===== src/rtl/mycpu_pkg.sv =====
// +------------------------------------------------------------------+
// | mycpu_pkg : shared types, constants and helpers for mycpu        |
// | Rev 1.0                                                          |
// +------------------------------------------------------------------+
`default_nettype none

package mycpu_pkg;

  typedef enum logic [1:0] {
    PS_HOLD = 2'b00,
    PS_INC  = 2'b01,
    PS_BRA  = 2'b10,
    PS_JMP  = 2'b11
  } pc_sel_t;

  localparam int BR_OFF_W = 6;

  // The branch offset is split across the instruction: bits [8:6] and [2:0].
  function automatic logic [15:0] sext_off(input logic [15:0] ins);
    logic [BR_OFF_W-1:0] off;
    off = {ins[8:6], ins[2:0]};
    return {{(16-BR_OFF_W){off[BR_OFF_W-1]}}, off};
  endfunction

endpackage

`default_nettype wire


===== src/rtl/pc_next_calc.sv =====
// +------------------------------------------------------------------+
// | pc_next_calc : combinational next-PC selection and bounds flag   |
// | Optional macro: MYCPU_PC_BOUNDS_EN. Rev 1.0                      |
// +------------------------------------------------------------------+
`default_nettype none

module pc_next_calc
  import mycpu_pkg::*;
#(
  parameter int              AW       = 8,
  parameter logic [AW-1:0]   PC_LIMIT = {AW{1'b1}}
) (
  input  logic [AW-1:0] pc,
  input  pc_sel_t       ps,
  input  logic [15:0]   ins,
  input  logic [AW-1:0] ra,
  output logic [AW-1:0] next_pc,
  output logic          oob
);

  logic [AW-1:0] w_off;

  assign w_off = AW'(sext_off(ins));

  always_comb begin
    next_pc = pc;
    case (ps)
      PS_HOLD: next_pc = pc;
      PS_INC:  next_pc = pc + AW'(1);
      PS_BRA:  next_pc = pc + w_off;
      PS_JMP:  next_pc = ra;
      default: next_pc = pc;
    endcase
  end

`ifdef MYCPU_PC_BOUNDS_EN
  assign oob = (ps != PS_HOLD) && (next_pc > PC_LIMIT);
`else
  logic w_unused_limit;
  assign w_unused_limit = ^PC_LIMIT;
  assign oob            = 1'b0;
`endif

endmodule

`default_nettype wire


===== src/rtl/fetch_unit.sv =====
// +------------------------------------------------------------------+
// | fetch_unit : PC, IR and fetch counter stage of mycpu             |
// | Optional macro: MYCPU_PC_BOUNDS_EN. Rev 1.0                      |
// +------------------------------------------------------------------+
`default_nettype none

module fetch_unit
  import mycpu_pkg::*;
#(
  parameter int            AW       = 8,
  parameter logic [AW-1:0] RESET_PC = '0,
  parameter logic [AW-1:0] PC_LIMIT = {AW{1'b1}}
) (
  input  logic          clk,
  input  logic          rst,
  input  logic [1:0]    ps_in,
  input  logic          il_in,
  input  logic [15:0]   imem_data_in,
  input  logic [15:0]   ra_in,
  output logic [AW-1:0] pc_out,
  output logic [15:0]   ins_out,
  output logic [15:0]   fetch_cnt_out,
  output logic          trap_out
);

  localparam logic [15:0] c_cnt_max = 16'hFFFF;

  logic [AW-1:0] r_pc;
  logic [15:0]   r_ir;
  logic [15:0]   r_cnt;
  logic [AW-1:0] w_next_pc;
  logic          w_oob;
  pc_sel_t       w_ps;

  assign w_ps = pc_sel_t'(ps_in);

  pc_next_calc #(
    .AW       (AW),
    .PC_LIMIT (PC_LIMIT)
  ) u_pc_next_calc (
    .pc      (r_pc),
    .ps      (w_ps),
    .ins     (r_ir),
    .ra      (ra_in[AW-1:0]),
    .next_pc (w_next_pc),
    .oob     (w_oob)
  );

  generate
    if (AW < 16) begin : g_ra_unused
      logic w_unused_ra;
      assign w_unused_ra = ^ra_in[15:AW];
    end
  endgenerate

  always_ff @(posedge clk or posedge rst) begin
    if (rst) begin
      r_ir  <= 16'h0000;
      r_cnt <= 16'h0000;
    end else if (il_in) begin
      r_ir <= imem_data_in;
      if (r_cnt != c_cnt_max) begin
        r_cnt <= r_cnt + 16'd1;
      end
    end
  end

`ifdef MYCPU_PC_BOUNDS_EN
  logic r_trap;

  // Once trapped, every PC command degrades to hold until reset.
  always_ff @(posedge clk or posedge rst) begin
    if (rst) begin
      r_pc   <= RESET_PC;
      r_trap <= 1'b0;
    end else if (!r_trap && (w_ps != PS_HOLD)) begin
      if (w_oob) begin
        r_trap <= 1'b1;
      end else begin
        r_pc <= w_next_pc;
      end
    end
  end

  assign trap_out = r_trap;
`else
  logic w_unused_oob;
  assign w_unused_oob = w_oob;

  always_ff @(posedge clk or posedge rst) begin
    if (rst) begin
      r_pc <= RESET_PC;
    end else begin
      r_pc <= w_next_pc;
    end
  end

  assign trap_out = 1'b0;
`endif

  assign pc_out        = r_pc;
  assign ins_out       = r_ir;
  assign fetch_cnt_out = r_cnt;

endmodule

`default_nettype wire


===== config.mk =====
export PLATFORM = asap7
export DESIGN_NAME = fetch_unit
export DESIGN_NICKNAME = d
export VERILOG_FILES = /design/src/rtl/mycpu_pkg.sv /design/src/rtl/pc_next_calc.sv /design/src/rtl/fetch_unit.sv
export SDC_FILE = /design/constraint.sdc
export NUM_CORES = 1
export LEC_CHECK = 0
export BUFFER_PORTS_ARGS = -buffer_cell BUFx4_ASAP7_75t_R
export CAP_MARGIN = 20
export CORE_MARGIN = 1.2
export CORE_UTILIZATION = 54
export CORNER = BC
export CTS_CLUSTER_DIAMETER = 15
export DETAILED_ROUTE_END_ITERATION = 8
export GPL_TIMING_DRIVEN = 0
export PLACE_DENSITY = 0.86
export SETUP_SLACK_MARGIN = 15.0
export SKIP_CTS_REPAIR_TIMING = 1
export SYNTH_ARGS = -nofsm -noshare
export SYNTH_HDL_FRONTEND = slang
export SYNTH_SLANG_ARGS = --single-unit

===== constraint.sdc =====
# times in ps, capacitances in fF
create_clock -name clk -period 400 [get_ports clk]
set_input_delay 0 -clock clk [delete_from_list [all_inputs] [get_ports clk]]
set_output_delay 0 -clock clk [all_outputs]
set_load 0.5 [all_outputs]

# Word level (Yosys, flattened, before mapping)
# Index checks and enable logic that the tools add are counted.
# op_classes
add_sub_neg,3
n_eq_ne,4
mux,1
n_reduce_logical,2
# ops
op,count
case mux 8 bit (3 select lines),1
"adder 16 x 1 -> 16 bit, second input constant",1
"inequality test 16 bit, second input constant",1
"adder 8 x 1 -> 8 bit, second input constant",1
adder 8 bit,1
"== test 2 bit, second input constant",2
"== test 2 x 1 -> 1 bit, second input constant",1
logical NOT 2 bit,1
AND reduction 2 bit,1
# totals
reg_bits,40
inputBits,37

# Depth between registers and ports, before layout
# Gate-level depths: netlist of run 1.
# depth
word_depth,2
ltp_mapped,12

# By module
# A second synthesis of run 1 with hierarchy kept.
# hier_totals
hier_cells,300
area_unflattened_um2,39.818
# modules_own_cells
module,n_inst,cells_per_inst,area_each_um2,seq_area_each_um2
fetch_unit,1,167,25.865,15.163
pc_next_calc,1,133,13.953,0.000

# Worst setup path after synthesis of run 1
# No wires, ideal clock.
# synth_path
path_type,register to register
startpoint,reg r_cnt[1] (netlist: fetch_cnt_out[1])
endpoint,reg r_cnt[7] (netlist: fetch_cnt_out[7])
setup_ps,15.2
arrival_time_ps,275.6
required_time_ps,384.8
setup_slack_ps,109.2
stages_incl_launch_ff,9
period_less_slack_ps,290.8
path_cell_list,DFFASRHQNx1 OR5x1 OR4x2 OR5x1 OR5x1 NAND2x2 OR3x2 OR2x2 XNOR2x1
# synth_between
elab_chain_len,2
elab_cells_between_ends,3
cone_classes,add/sub (1); eq/ne (1); reduce/logical (1)
# synth_lines
item,line,text
"start, declared",fetch_unit.sv:30,logic [15:0] r_cnt;
"start signal, assigned",fetch_unit.sv:63,r_cnt <= r_cnt + 16'd1;
branches (longest 2 deep; another with adder 16 x 1 -> 16 bit),n/a,
# Several ways; the timed one is not identified.
# A chain may end at the register's enable or synchronous reset.

# Worst setup path after layout of run 1
# layout_path
startpoint,reg r_cnt[1] (netlist: fetch_cnt_out[1])
endpoint,reg r_cnt[11] (netlist: fetch_cnt_out[11])
# The elaborated chain is that of the path after synthesis.

==> flow_summary.yaml, run 1 <==
run_status:
  status: "complete, no violations"
floorplan:
  core-area_um2: 66.48
  io_pins: 78
  placementRows: 30
  start_util: 0.5535
  design.die.area_um2: 113.5
  fp.dieW_um: 10.66
  die_y_um: 10.66
setup_path:
  critPathArrivalTime_ps: 341
  worstPathRequired_ps: 426
  crit_family: "simple AND/OR/NAND/NOR gates"
  worstPathMaxFanout: 10
  path_class: "reg2reg"
  max_stage_delay_ps: 59
  worst-path-buf-inv: 0
  crit_top_cell: "OR5x1"
  worst_setup_path_start_kind: "register"
  path_cells: "OR5x1 > OR4x2 > OR5x1 > OR5x1 > NAND2x2 > OR4x2 > OR2x2 > XNOR2x1"
  slowest_stage: "DFFASRHQNx1"
  rr_startpoint: "fetch_cnt_out[1]"
  rrSetupSlack_ps: 85
  critPathCaptureType: "register"
  r2r_cells: 8
  rr_endpoint: "fetch_cnt_out[11]"
power_and_ir_drop:
  power_w: 0.0006202
  powerDensity_mw_per_mm2: 11860
  peakVddDrop_v: 0.002848
  leakagePower_nw: 29.37
worst_hold_path:
  worstHoldPathType: "in2reg"
  min_to: "pc_out[4]"
  min_from: "ra_in[4]"
  min_path_cells: 5
sta:
  min_period_over_period: 0.7872
  fmax_mhz: 3176
  relSlewSlack: 0.5693
  rsz0062_at_grt: "false"
  whs_ps: 0.3385
  finalSetupViolCount: 0
  finalSetupTns_ps: 0
  hold_viol: 0
  skew_ps: 4.772
  min_period_ps: 314.9
  tightest_slew_ps: 137.8
  slew_viol_final: 0
run:
  drv_cap: 0
global_routing:
  grt_max_degree: 22
  grt_pass1_wl_um: 1238
  overflow: 0
  track_usage: 0.08394
  first_global_vias: 2749
final_layout:
  area_growth_pct: 42.12
  final_core_util: 0.7866
  final_area_um2: 52.30
  nFillCells: 312
  layout-drive-gt1-share: 0.4989
  antenna_cells: 0
  final_nets: 489
route:
  drt-pass1-iter-count: 4
  drtIter0Drc: 62
  vias: 3168
  drt_wl_total_um: 890
  routed_via_density: 6.200
  postRouteAntennaNets: 0
  wire_per_inst_um: 1.742
  drc: 0
yosys:
  async_reset_ff_frac: 1.000
  synth_top_area_share: 0.4120
  syn_inst: 279
  ys_seq_elements: 40
  synth_cell_types: 34
  synth-main-ff-cell: "DFFASRHQNx1"
  yosysWarnings: 1
  syn_area_um2: 36.80
  synth_top_area_cell: "DFFASRHQNx1"
  ys_seq_area_frac: 0.4120
  synth_area_per_cell_um2: 0.1319
  synthTopCellsByArea: "DFFASRHQNx1, OA21x2, INVx1, NAND2x1, XNOR2x2"
clock_network:
  cts_root_buf: "BUFx2"
  clock_sinks: 40
  clkSlewWorstSetupHoldPaths_ps: 30
  cts_tree: "done"
  cts_buffer_depth: 2
  clock_latency_ps: 41
  numCtsBuffers: 5
  cts.htree.levels: 2
placed_design:
  post_dp_cell_area_um2: 47.46
  place_hpwl_um: 597.3
  place_congestion: 0.5696
  port_buffers: 68
worst max path at each step:
stage / startpoint / endpoint / slack [ps] / cells after the start
2_1_floorplan: fetch_cnt_out[1] / fetch_cnt_out[7] / 109 / 8
3_3_place_gp: fetch_cnt_out[1] / fetch_cnt_out[7] / 99 / 8
3_5_place_dp: fetch_cnt_out[1] / fetch_cnt_out[7] / 94 / 8
4_1_cts: fetch_cnt_out[1] / fetch_cnt_out[11] / 90 / 8
5_1_grt: fetch_cnt_out[1] / fetch_cnt_out[11] / 81 / 8
6_report: fetch_cnt_out[1] / fetch_cnt_out[11] / 85 / 8
cell type report:
| cell class | count | area, um^2 | area share |
|---|---|---|---|
| Multi-Input combinational cell | 170 | 18.15 | 0.3471 |
| Sequential cell | 40 | 15.16 | 0.2899 |
| Timing Repair Buffer | 126 | 11.36 | 0.2172 |
| Inverter | 51 | 2.231 | 0.04265 |
| Tie cell | 41 | 1.793 | 0.03429 |
| Tap cell | 60 | 1.750 | 0.03345 |
| Buffer | 16 | 1.166 | 0.02230 |
| Clock buffer | 6 | 0.5978 | 0.01143 |
| Clock inverter | 1 | 0.08748 | 0.001673 |
placed cells by master, fill, tap and decap left out, types with 2 or more instances in the layout:
master / n
BUFx2: 78
BUFx4: 68
INVx1: 51
DFFASRHQNx1: 40
TIEHIx1: 40
OA21x2: 27
NAND2x1: 24
AND2x2: 14
AO21x1: 11
XNOR2x2: 10
NOR2x1: 8
OAI21x1: 8
AND3x1: 8
OR4x1: 7
OR3x1: 7
OR2x2: 6
AOI21x1: 6
OA211x2: 6
AO221x1: 4
OR5x1: 3
OR4x2: 3
XNOR2x1: 3
OA22x2: 2
AO32x1: 2
OR3x4: 2
tightest hold or removal path, cell delays in order:
cell and delay (ps):
BUFx2 10, BUFx4 17, NAND2x1 6, OA211x2 16
AOI21x1 6
through the flow:
step / std cells / setup slack (ps)
floorplan: 318 / 109.2
global placement: 446 / 98.63
detailed placement: 447 / 94.34
CTS: 454 / 89.74
global route: 511 / 80.95
finish: 511 / 85.13
layer usage:
layer / wire, um / GRT usage / vias up
M7: 0 / 0 / -
M6: 0 / 0 / 0
M5: 38 / 0.02791 / 0
M4: 98 / 0.02977 / 46
M3: 479 / 0.1703 / 265
M2: 273 / 0.1816 / 1652
M1: - / - / 1205
power by group:
| group | leakage (nW) | internal [W] | switching [W] | total (W) |
|---|---|---|---|---|
| Sequential | 4.76 | 0.000177 | 0.0000364 | 0.000213 |
| Combinational | 24.1 | 0.000189 | 0.000131 | 0.000320 |
| Clock | 0.511 | 0.0000355 | 0.0000519 | 0.0000874 |
| Total | 29.4 | 0.000401 | 0.000220 | 0.000620 |
synthesized netlist by cell type (all sizes together), types with 2 or more instances:
cell	number
AO21	11
NOR2	8
AND3	8
XNOR2	13
OAI21	8
AO221	4
AND2	14
INV	51
OA211	6
BUF	16
OR2	7
AO32	2
OA21	27
NAND2	25
OR5	3
OR3	10
DFFASRHQN	40
OR4	10
AOI21	6
OA22	2
kinds of logic after synthesis:
kind of cell | share of synthesized area
xor gates and xnor gates | 0.06220
buffers and inverters | 0.09231
and+or+nand+nor | 0.2147
DFF | 0.4120
AOI/OAI and AO/OA | 0.2072
adders and majority gates | 0.009113
other | 0.002377
flip-flops by register name, indices dropped and copies added, names as in the netlist:
register and count:
fetch_cnt_out 16, ins_out 16, pc_out 8
(Power assumes the default switching activity.)
==> inputs of run 2 (changes only) <==
Clock period 400 ps to 327 ps, I/O delays scaled along.
==> run 2 against run 1 <==
Compared with the run above: sequential share of layout area is 0.14 points lower; via count rose by 0.95%; count of clock-buffer cells in the layout unchanged; flip-flop and latch count is the same; clock power increased by 20%; die area unchanged; power is 23% higher; final cell count rose by 0.59%; non-clock buffer count rose by 3; hold slack better by 0.19 ps; critical path depth did not move; largest cell class unchanged; highest routed layer unchanged.
==> flow_summary.yaml, run 2 (synthesis results as in run 1) <==
setup_path:
  worstPathMaxFanout: 10
  max_stage_delay_ps: 51
  rrSetupSlack_ps: 20
  worstPathRequired_ps: 353
  path_class: "reg2reg"
  critPathCaptureType: "register"
  r2r_cells: 8
  path_cells: "OR5x1 > OR4x2 > OR5x1 > OR5x1 > NAND2x2 > OR4x2 > OR2x2 > XNOR2x1"
  slowest_stage: "DFFASRHQNx1"
  worst_setup_path_start_kind: "register"
  rr_endpoint: "fetch_cnt_out[11]"
  crit_path_start: "fetch_cnt_out[2]"
  crit_top_cell: "OR5x1"
  rr_startpoint: "fetch_cnt_out[2]"
  critPathArrivalTime_ps: 333
power_and_ir_drop:
  leakagePower_nw: 29.56
  peakVddDrop_v: 0.003456
  power_w: 0.0007641
  powerDensity_mw_per_mm2: 14540
final_layout:
  area_growth_pct: 42.83
  ff_latch_area_um2: 15.16
  final_cell_mix: "BUFx2, BUFx4, INVx1"
  final_nets: 492
  final_common_cell: "BUFx2"
  final_core_util: 0.7906
  layout-drive-gt1-share: 0.5022
  nFillCells: 307
  multiInputGateArea_um2: 18.15
  antenna_cells: 0
sta:
  min_period_over_period: 0.9383
  rsz0062_at_grt: "false"
  hold_viol: 0
  relSlewSlack: 0.5618
  tightest_slew_ps: 140.2
  skew_ps: 4.159
  fmax_mhz: 3259
  min_period_ps: 306.8
  finalSetupViolCount: 0
  finalSetupTns_ps: 0
  slew_viol_final: 0
  whs_ps: 0.5307
placed_design:
  place_congestion: 0.5696
  port_buffers: 68
  place_hpwl_um: 597.3
clock_network:
  cts_root_buf: "BUFx2"
  clkSlewWorstSetupHoldPaths_ps: 28
  cts.htree.levels: 2
  clock_sinks: 40
  numCtsBuffers: 5
  clock_latency_ps: 40
  cts_buffer_depth: 2
  cts_tree: "done"
global_routing:
  grt_pass1_wl_um: 1238
  first_global_vias: 2749
  track_usage: 0.08394
  grt_max_degree: 22
  overflow: 0
worst_hold_path:
  min_path_cells: 5
  worstHoldPathType: "in2reg"
  min_from: "ra_in[4]"
  min_to: "pc_out[4]"
floorplan:
  start_util: 0.5535
  die_y_um: 10.66
  fp.dieW_um: 10.66
  core-area_um2: 66.48
  io_pins: 78
  placementRows: 30
  design.die.area_um2: 113.5
route:
  drt-pass1-iter-count: 4
  routed_via_density: 6.222
  wire_per_inst_um: 1.687
  postRouteAntennaNets: 0
  vias: 3198
  drc: 0
  drtIter0Drc: 81
  drt_wl_total_um: 867
run:
  drv_cap: 0
run_status:
  status: "complete, no violations"
## run 2: cell types whose count changed in the layout (fill, tap and decap cells not counted), sizes merged
cell  delta
BUF      +3
## run 2: area by class of cell
type	instances	share of cell area
plain buffers	16	0.02219
clock buffers	6	0.01137
clock inverters	1	0.001664
inverters	51	0.04244
multi-input cells	170	0.3454
flip-flops and latches	40	0.2885
well taps	60	0.03329
tie cells	41	0.03412
repair buffers	129	0.2211
## run 2: stage by stage
| step | cell area (um^2) | std cells | setup slack [ps] |
|---|---|---|---|
| after floorplan | 38.51 | 318 | 36.25 |
| after global placement | 47.20 | 446 | 25.63 |
| after detailed placement | 47.46 | 447 | 21.34 |
| after CTS | 48.14 | 454 | 16.74 |
| after global routing | 52.56 | 514 | 16.92 |
| final | 52.56 | 514 | 20.18 |
## run 2: worst max-delay path: cells and delay by family, from the launching register on
family	cells	cell delay [ps]
XOR/XNOR	1	15
flip-flops	1	51
AND/OR/NAND/NOR	7	223
## run 2: worst max-delay path by stage
stage | slack (ps) | to
floorplan | 36 | fetch_cnt_out[7]
global placement | 26 | fetch_cnt_out[7]
detailed placement | 21 | fetch_cnt_out[7]
CTS | 17 | fetch_cnt_out[11]
global route | 17 | fetch_cnt_out[11]
finish | 20 | fetch_cnt_out[11]
## run 2: routing by layer
layer | part of all wire | track usage | up-vias | wire [um]
M3 | 0.53 | 0.1703 | 270 | 463
M2 | 0.31 | 0.1816 | 1672 | 271
M6 | 0 | 0 | 0 | 0
M5 | 0.044 | 0.02791 | 0 | 38
M1 | - | - | 1210 | -
M7 | 0 | 0 | - | 0
M4 | 0.11 | 0.02977 | 46 | 94
## run 2: power breakdown
group | internal [W] | leakage, nW | switching, W | total (W)
clock | 0.0000434 | 0.511 | 0.0000617 | 0.000105
combinational | 0.000239 | 24.3 | 0.000164 | 0.000404
sequential | 0.000216 | 4.76 | 0.0000394 | 0.000255
total | 0.000499 | 29.6 | 0.000266 | 0.000764
==> inputs of run 3 (changes only) <==
--- a/config.mk
+++ b/config.mk
@@ -7,9 +7,7 @@
 export LEC_CHECK = 0
 export BUFFER_PORTS_ARGS = -buffer_cell BUFx4_ASAP7_75t_R
-export CAP_MARGIN = 20
 export CORE_MARGIN = 1.2
 export CORE_UTILIZATION = 54
 export CORNER = BC
-export CTS_CLUSTER_DIAMETER = 15
 export DETAILED_ROUTE_END_ITERATION = 8
 export GPL_TIMING_DRIVEN = 0
==> constraint.sdc (replaced) <==
# times in ps, capacitances in fF
create_clock -name clk -period 327 [get_ports clk]
set_input_delay 65.4 -clock clk [delete_from_list [all_inputs] [get_ports clk]]
set_output_delay 65.4 -clock clk [all_outputs]
set_load 0.5 [all_outputs]
==> run 3 against run 2 <==
Compared with the run above: maximum frequency increased by 1.0%; utilization decreased by 6.6 points; setup slack improved by 3.1 ps; wire length decreased by 13%; count of clock-buffer cells in the layout unchanged; die area unchanged; hold slack improved by 40 ps; combinational power decreased by 5.0%; final cell count decreased by 11%; first-iteration DRC count decreased by 67%; power decreased by 2.6%; sequential power about the same; critical endpoint unchanged; largest cell class unchanged.
==> flow_summary.yaml, run 3 (synthesis results as in run 1) <==
run_status:
  status: "complete, no violations"
placed_design:
  dp_cells: 446
  place_congestion: 0.5696
  port_buffers: 68
  place_hpwl_um: 586.1
  post_dp_cell_area_um2: 47.20
setup_path:
  worstPathMaxFanout: 10
  rr_startpoint: "fetch_cnt_out[0]"
  max_stage_delay_ps: 53
  path_cells: "OR5x1 > OR4x2 > OR5x1 > OR5x1 > NAND2x2 > OR4x2 > OR2x2 > XNOR2x1"
  r2r_cells: 8
  rr_endpoint: "fetch_cnt_out[11]"
  slowest_stage: "DFFASRHQNx1"
  path_class: "reg2reg"
  rrSetupSlack_ps: 23
  critPathCaptureType: "register"
  worstPathRequired_ps: 354
  worst_setup_path_start_kind: "register"
  crit_top_cell: "OR5x1"
  critPathArrivalTime_ps: 330
global_routing:
  first_global_vias: 2726
  use_m4: 0.03121
  m3_usage: 0.1698
  overflow: 0
  grt_max_degree: 41
  grt_pass1_wl_um: 1227
  m2_usage: 0.1772
  track_usage: 0.08368
  grt-busiest-layer: "M2"
worst_hold_path:
  min_path_cells: 2
  min_from: "imem_data_in[7]"
  min_to: "ins_out[7]"
  worstHoldPathType: "in2reg"
sta:
  min_period_over_period: 0.9287
  fmax_mhz: 3293
  hold_viol: 0
  finalSetupViolCount: 0
  skew_ps: 4.231
  rsz0062_at_grt: "false"
  min_period_ps: 303.7
  tightest_slew_ps: 251.1
  finalSetupTns_ps: 0
  slew_viol_final: 0
  relSlewSlack: 0.2152
floorplan:
  io_pins: 78
  fp.dieW_um: 10.66
  placementRows: 30
  die_y_um: 10.66
  start_util: 0.5535
  design.die.area_um2: 113.5
  core-area_um2: 66.48
run:
  drv_cap: 0
route:
  vias: 2852
  routed_via_density: 6.254
  drtIter0Drc: 27
  drt-pass1-iter-count: 3
  drc: 0
  postRouteAntennaNets: 0
  wl_m3_um: 365
  wire_per_inst_um: 1.647
  routed-wl-m4_um: 80
  routedLengthm2_um: 261
  drt_wl_total_um: 751
final_layout:
  final_common_cell: "BUFx4"
  nFillCells: 355
  area_growth_pct: 30.82
  instances_no_fill: 456
  final_nets: 434
  final_core_util: 0.7241
  antenna_cells: 0
  final_area_um2: 48.14
  layout-drive-gt1-share: 0.4293
  final_cell_mix: "BUFx4, INVx1, DFFASRHQNx1, TIEHIx1, OA21x2"
clock_network:
  clkSlewWorstSetupHoldPaths_ps: 29
  clock_sinks: 40
  clock_latency_ps: 41
  numCtsBuffers: 5
  cts_tree: "done"
  cts_buffer_depth: 2
  cts_root_buf: "BUFx2"
  cts.htree.levels: 2
power_and_ir_drop:
  leakagePower_nw: 26.76
  power.share.clock: 0.142
  switching_share: 0.3487
  peakVddDrop_v: 0.003497
  power.switching_w: 0.0002596
  pwr-share-comb: 0.516
  powerDensity_mw_per_mm2: 15470
  power_frac_seq: 0.342
  internal-power_w: 0.0004849
run 3: cell types whose count changed in the layout (fill, tap and decap cells not counted), sizes merged:
cell / delta
BUF: -58
run 3: critical path, delay by kind of cell (launching register included):
family | cells | cell delay (ps)
AND/OR/NAND/NOR | 7 | 219
flip-flops | 1 | 53
XOR/XNOR | 1 | 15
run 3: worst max-delay path by stage:
stage                startpoint                end  slack (ps)  cells past startpoint
6_report       fetch_cnt_out[0]  fetch_cnt_out[11]          23                      8
3_5_place_dp           ps_in[1]          pc_out[6]         -10                     13
5_1_grt        fetch_cnt_out[0]  fetch_cnt_out[11]          17                      8
3_3_place_gp           ps_in[1]          pc_out[6]          -9                     13
4_1_cts        fetch_cnt_out[1]  fetch_cnt_out[11]          17                      8
2_1_floorplan          ps_in[1]          pc_out[6]          23                     12
run 3: through the flow:
stage          total power [W]  setup slack [ps]  hold slack (ps)
2_1_floorplan        0.0005235             22.73            40.62
3_3_place_gp         0.0006274            -8.935            42.89
3_5_place_dp         0.0006325            -9.728            43.80
4_1_cts              0.0007339             17.35            41.68
5_1_grt              0.0007706             17.33            39.49
6_report             0.0007445             23.31            40.86
run 3: power groups by stage:
stage	combinational, W	clock (W)	sequential, W
after floorplan	0.000266	0	0.000257
after global placement	0.000365	0	0.000262
after detailed placement	0.000369	0	0.000264
after CTS	0.000370	0.000106	0.000258
after global routing	0.000402	0.000111	0.000258
final	0.000384	0.000106	0.000255
run 3: final cells by class:
cell class / instances / area (um^2) / area share
plain buffers: 16 / 1.166 / 0.02423
clock buffers: 6 / 0.5978 / 0.01242
clock inverters: 1 / 0.08748 / 0.001817
inverters: 51 / 2.231 / 0.04634
multi-input cells: 170 / 18.15 / 0.3770
flip-flops and latches: 40 / 15.16 / 0.3150
well taps: 60 / 1.750 / 0.03634
tie cells: 41 / 1.793 / 0.03725
repair buffers: 71 / 7.203 / 0.1496
run 3: routing by layer:
metal | up-vias | share of wire
M7 | - | 0
M2 | 1517 | 0.35
M5 | 0 | 0.057
M4 | 47 | 0.11
M6 | 0 | 0
M1 | 1095 | -
M3 | 193 | 0.49
